===== config.mk =====
export PLATFORM = ihp-sg13g2
export DESIGN_NAME = vga_source_mux
export DESIGN_NICKNAME = d
export VERILOG_FILES = /design/src/rtl/vga_source_mux.sv
export SDC_FILE = /design/constraint.sdc
export NUM_CORES = 1
export LEC_CHECK = 0
export ABC_AREA = 1
export BUFFER_PORTS_ARGS = -buffer_cell sg13g2_buf_2
export CAP_MARGIN = 20
export CORE_MARGIN = 20
export CORE_UTILIZATION = 29
export DETAILED_ROUTE_END_ITERATION = 12
export SETUP_SLACK_MARGIN = 0.02
export SYNTH_ARGS = -nofsm -noshare
export SYNTH_HDL_FRONTEND = slang
export SYNTH_SLANG_ARGS = --single-unit

===== constraint.sdc =====
create_clock -name clk -period 0.9 [get_ports clk]
set_input_delay 0.09 -clock clk [delete_from_list [all_inputs] [get_ports clk]]
set_output_delay 0.09 -clock clk [all_outputs]
set_load 0.01 [all_outputs]

===== src/rtl/vga_source_mux.sv =====
// vga_source_mux: selects or composites NUM_SRC pixel sources for the VGA pins.
// Requests ({mode_in, sel_in}) are debounced into a pending register and committed
// only on a vsync falling edge, so a source change never tears a frame.
// Ports:
//   clk, rst            clock, asynchronous active-high reset
//   pix_ce              pixel strobe; pixel/sync registers advance only when high
//   sel_in, mode_in     requested source index / mode (0 exclusive, 1 overlay)
//   src_red/green/blue  packed per-source colour, source i at [i*W +: W]
//   src_opaque          per-source "pixel drawn" flag (overlay priority)
//   bg_rgb              overlay background colour {r,g,b}
//   vga_blank           forces black outside the active area
//   hsync_in, vsync_in  active-low syncs from the timing generator
//   red, green, blue    registered pixel colour
//   hsync, vsync        syncs delayed by one pix_ce to match colour
//   active_sel/mode     committed selection
//   switch_pulse        one-clk pulse on every commit
module vga_source_mux #(
  parameter int unsigned NUM_SRC      = 4,
  parameter int unsigned SEL_W        = 2,
  parameter int unsigned RED_W        = 3,
  parameter int unsigned GRN_W        = 3,
  parameter int unsigned BLU_W        = 2,
  parameter int unsigned DEBOUNCE_CYC = 16
) (
  input  logic                         clk,
  input  logic                         rst,
  input  logic                         pix_ce,
  input  logic [SEL_W-1:0]             sel_in,
  input  logic                         mode_in,
  input  logic [NUM_SRC*RED_W-1:0]     src_red,
  input  logic [NUM_SRC*GRN_W-1:0]     src_green,
  input  logic [NUM_SRC*BLU_W-1:0]     src_blue,
  input  logic [NUM_SRC-1:0]           src_opaque,
  input  logic [RED_W+GRN_W+BLU_W-1:0] bg_rgb,
  input  logic                         vga_blank,
  input  logic                         hsync_in,
  input  logic                         vsync_in,
  output logic [RED_W-1:0]             red,
  output logic [GRN_W-1:0]             green,
  output logic [BLU_W-1:0]             blue,
  output logic                         hsync,
  output logic                         vsync,
  output logic [SEL_W-1:0]             active_sel,
  output logic                         active_mode,
  output logic                         switch_pulse
);

  localparam int unsigned RGB_W = RED_W + GRN_W + BLU_W;
  localparam int unsigned REQ_W = SEL_W + 1;
  localparam int unsigned CNT_W = (DEBOUNCE_CYC > 1) ? $clog2(DEBOUNCE_CYC) : 1;
  localparam logic [CNT_W-1:0] CNT_MAX = CNT_W'(DEBOUNCE_CYC - 1);

  logic [REQ_W-1:0] request;
  logic [REQ_W-1:0] lastSample;
  logic [REQ_W-1:0] pending;
  logic [CNT_W-1:0] stableCnt;
  logic             prevVsync;
  logic             sampleStable;
  logic             requestValid;
  logic             frameEdge;
  logic [RGB_W-1:0] exclRgb;
  logic [RGB_W-1:0] ovlRgb;
  logic [RGB_W-1:0] nextRgb;

  assign request      = {mode_in, sel_in};
  assign sampleStable = (request == lastSample);
  assign requestValid = (32'(sel_in) < NUM_SRC);
  assign frameEdge    = pix_ce && prevVsync && !vsync_in;

  // Debounce: latch a request once it has been sampled unchanged DEBOUNCE_CYC times.
  always_ff @(posedge clk or posedge rst) begin
    if (rst) begin
      lastSample <= '0;
      stableCnt  <= '0;
      pending    <= '0;
    end else begin
      lastSample <= request;
      if (!sampleStable) begin
        stableCnt <= '0;
      end else if (stableCnt != CNT_MAX) begin
        stableCnt <= stableCnt + 1'b1;
      end
      if (sampleStable && (stableCnt == CNT_MAX) && requestValid) begin
        pending <= request;
      end
    end
  end

  // Commit at the frame boundary; uses pending as it stood before this clk.
  always_ff @(posedge clk or posedge rst) begin
    if (rst) begin
      prevVsync    <= 1'b1;
      active_sel   <= '0;
      active_mode  <= 1'b0;
      switch_pulse <= 1'b0;
    end else begin
      switch_pulse <= 1'b0;
      if (pix_ce) begin
        prevVsync <= vsync_in;
      end
      if (frameEdge && (pending != {active_mode, active_sel})) begin
        {active_mode, active_sel} <= pending;
        switch_pulse              <= 1'b1;
      end
    end
  end

  // Source selection: exclusive index, or lowest-index opaque source over background.
  always_comb begin
    logic found;
    exclRgb = '0;
    ovlRgb  = bg_rgb;
    found   = 1'b0;
    for (int unsigned i = 0; i < NUM_SRC; i++) begin
      if (SEL_W'(i) == active_sel) begin
        exclRgb = {src_red[i*RED_W +: RED_W], src_green[i*GRN_W +: GRN_W],
                   src_blue[i*BLU_W +: BLU_W]};
      end
      if (src_opaque[i] && !found) begin
        ovlRgb = {src_red[i*RED_W +: RED_W], src_green[i*GRN_W +: GRN_W],
                  src_blue[i*BLU_W +: BLU_W]};
        found  = 1'b1;
      end
    end
    if (vga_blank) begin
      nextRgb = '0;
    end else if (active_mode) begin
      nextRgb = ovlRgb;
    end else begin
      nextRgb = exclRgb;
    end
  end

  // Colour and syncs register together so their alignment is preserved.
  always_ff @(posedge clk or posedge rst) begin
    if (rst) begin
      red   <= '0;
      green <= '0;
      blue  <= '0;
      hsync <= 1'b1;
      vsync <= 1'b1;
    end else if (pix_ce) begin
      {red, green, blue} <= nextRgb;
      hsync              <= hsync_in;
      vsync              <= vsync_in;
    end
  end

endmodule


==> results.toml <==
[sta]
fin_crit_sh_pct = 94.3
drv_fanout = 0
setup_viol = 0
finalHoldViolCount = 0
hold-worst-slack_ns = 0.0354
fin_skew_ns = 0.00325
worst_pin_slew_ns = 0.251
maxSlewViolCount = 0
rsz0062_at_grt = "yes"
slew_headroom_pct = 90.0
min_period_ns = 0.848
setup_tns_ns = 0
fmaxAchievable_ghz = 1.18

[pwr]
power_mw = 2.82
pwr-share-clk_pct = 14.8
switching_share_pct = 23.3
combPwrFrac_pct = 26.3
leakage_nw = 384
peakVddDrop_uv = 4770
seq_power_share_pct = 59.0
p_sw_mw = 0.657
powerDensity_nw_per_um2 = 691
intPower_mw = 2.16

[synthesis]
synth_compound_area_share_pct = 14.2
synth_comb_area_leader = "simple AND/OR/NAND/NOR gates"
postSynthAreaPerCell_um2 = 12.3
yosysUniqueCellTypes = 23
synth.ff_latch_count = 24
synth_xor_area_share_pct = 3.38
synthCells = 245
yosysSeqAreaShare_pct = 39.1
synthMuxAreaShare_pct = 0.603
synth_area_leader_cell = "dfrbpq_1"
synth.area.top_cells = "dfrbpq_1 39%, nand2_1 18%, a21oi_1 6.9%"
syn-cell-area_um2 = 3010
synth-simple-area-share_pct = 36.4
yosysTopAreaCellShare_pct = 39.1
syn_nets = 298
ys_warn_count = 1

[hold_path]
worst_hold_path_type = "input pin to register"

[clock_tree]
clk_pin_slew_ns = 0.04
root_buffer = "buf_4"
numClockSinks = 24
cts-htree-levels = 2
clockBufferDepth = 2
cts_buffers = 5
cts_tree = "built"
clock_latency_ns = 0.19

[grt]
grt_pass1_vias = 1790
grt_overflow = 0
grt_pass1_wl_um = 11600
grt_usage_pct = 5.23
grt_max_degree = 9
antenna_found_initial = 0

[detailed_routing]
wl_metal3_um = 3020
via_per_inst = 5.14
drt-total-wl_um = 7680
first_pass_iters = 4
drc = 0
vias = 1758
ant_nets = 0
wl_metal2_um = 4540
drtIter0Drc = 80
post_drt_wl_per_cell_um = 22.4
wl_metal4_um = 110

[outcome]
status = "complete, no violations"

[layout]
layout-drive-gt1-share_pct = 34.2
n_antenna_cell = 0
nets = 397
post-route-util_pct = 41.0
layout.cells.non_filler = 342
syn2layout_area_growth_pct = 35.6

[setup_path]
cp_data_required_time_ns = 0.97
cp-end-kind = "register"
worstPathArrival_ns = 0.92
crit_type = "register to register"
cp_max_fo = 4
worst_setup_path_start_kind = "register"

[floorplan]
die_w_um = 142
nWellTaps = 0
io-pin-count = 67
fp.coreArea_um2 = 9950
die_h_um = 142
start_util_pct = 30.2
dieArea_um2 = 20100
row_count = 26

[placement]
gp_congestion = 0.492
placedCellCount = 329
port_buffers = 66
dp_hpwl_um = 6500

[job]
maxCapViolations = 0
## worst max-delay path, stage by stage (launching register included)
cell	delay, ns
dfrbpq_2	0.23
buf_2	0.10
xnor2_1	0.09
nand3_1	0.10
nand2_2	0.06
mux2_1	0.16
## per-stage QoR
stage / instance area [um^2] / setup slack [ns]
2_1_floorplan: 3010 / 0.0273
3_3_place_gp: 3810 / -0.00615
3_5_place_dp: 3810 / -0.0298
4_1_cts: 3960 / 0.0193
5_1_grt: 4080 / -0.00181
6_report: 4080 / 0.0515
## kinds of logic after synthesis
family	after synthesis
buffers and inverters	30
AND/OR/NAND/NOR	138
multiplexers	1
XOR/XNOR	7
flip-flops	24
AO/OA/AOI/OAI	45
## cell usage after synthesis, drive strengths merged
cell type	number
mux2	1
dfrbpq	24
nor3	3
nand3	6
a21oi	24
inv	28
buf	2
nor2b	12
nand2b	5
a22oi	8
xnor2	6
xor2	1
o21ai	13
and3	1
nor2	31
nand2	80
## layout make-up
type                       instances  area (um^2)
timing repair buffer              94          962
clock buffer                       5         72.6
multi-input combinational        191         1690
fill                             672         5870
sequential                        24         1180
inverter                          28          172
## flip-flops by register name, indices dropped and copies added, names as in the netlist
register and count:
stableCnt 4, green 3, lastSample 3, pending 3
red 3, active_sel 2, blue 2, active_mode 1
hsync 1, prevVsync 1, switch_pulse 1
## final timing paths
path	slack (ns)	end	cells past startpoint	start
max	0.05	active_sel[0]	5	active_sel[1]
min	0.04	hsync	2	hsync_in
max reg2reg	0.05	active_sel[0]	5	active_sel[1]
min reg2reg	0.29	green[1]	2	green[1]
max in group asynchronous	0.45	lastSample[1]	4	rst
min in group asynchronous	0.21	hsync	2	rst
## cell usage in the layout, fill, tap and decap left out, drive strengths merged
cell type    Yosys  layout
nand2b           5       5
dfrbpq          24      24
nor2            31      31
buf              2      96
inv             28      28
o21ai           13      13
a22oi            8       8
nand3            6       6
xnor2            6       6
and3             1       1
nor3             3       3
mux2             1       1
nand2           80      80
a21oi           24      24
nor2b           12      12
xor2             1       1
dlygate4sd3      0       3
## routing by layer
layer	part of all wire, %	vias to the layer above	GRT usage (%)
Metal5	0	-	0
Metal4	1.4	0	0.0471
Metal3	39	23	7.56
Metal2	59	739	14.1
Metal1	-	996	-
## power by group through the flow
stage | registers (mW) | logic, mW | clock network (mW)
4_1_cts | 1.66 | 0.725 | 0.439
3_5_place_dp | 1.68 | 0.713 | 0
5_1_grt | 1.67 | 0.822 | 0.471
6_report | 1.66 | 0.742 | 0.416
2_1_floorplan | 1.69 | 0.378 | 0
3_3_place_gp | 1.68 | 0.705 | 0
## repair_timing
| action | 4_1_cts | 5_1_grt |
|---|---|---|
| pin swaps | 1 | 15 |
| hold endpoints to repair | 3 | 0 |
| setup buffers | 1 | 4 |
| gates resized for setup | 2 | 22 |
| setup endpoints to repair | 9 | 15 |
| hold buffers | 3 | 0 |
(Power assumes the default switching activity.)
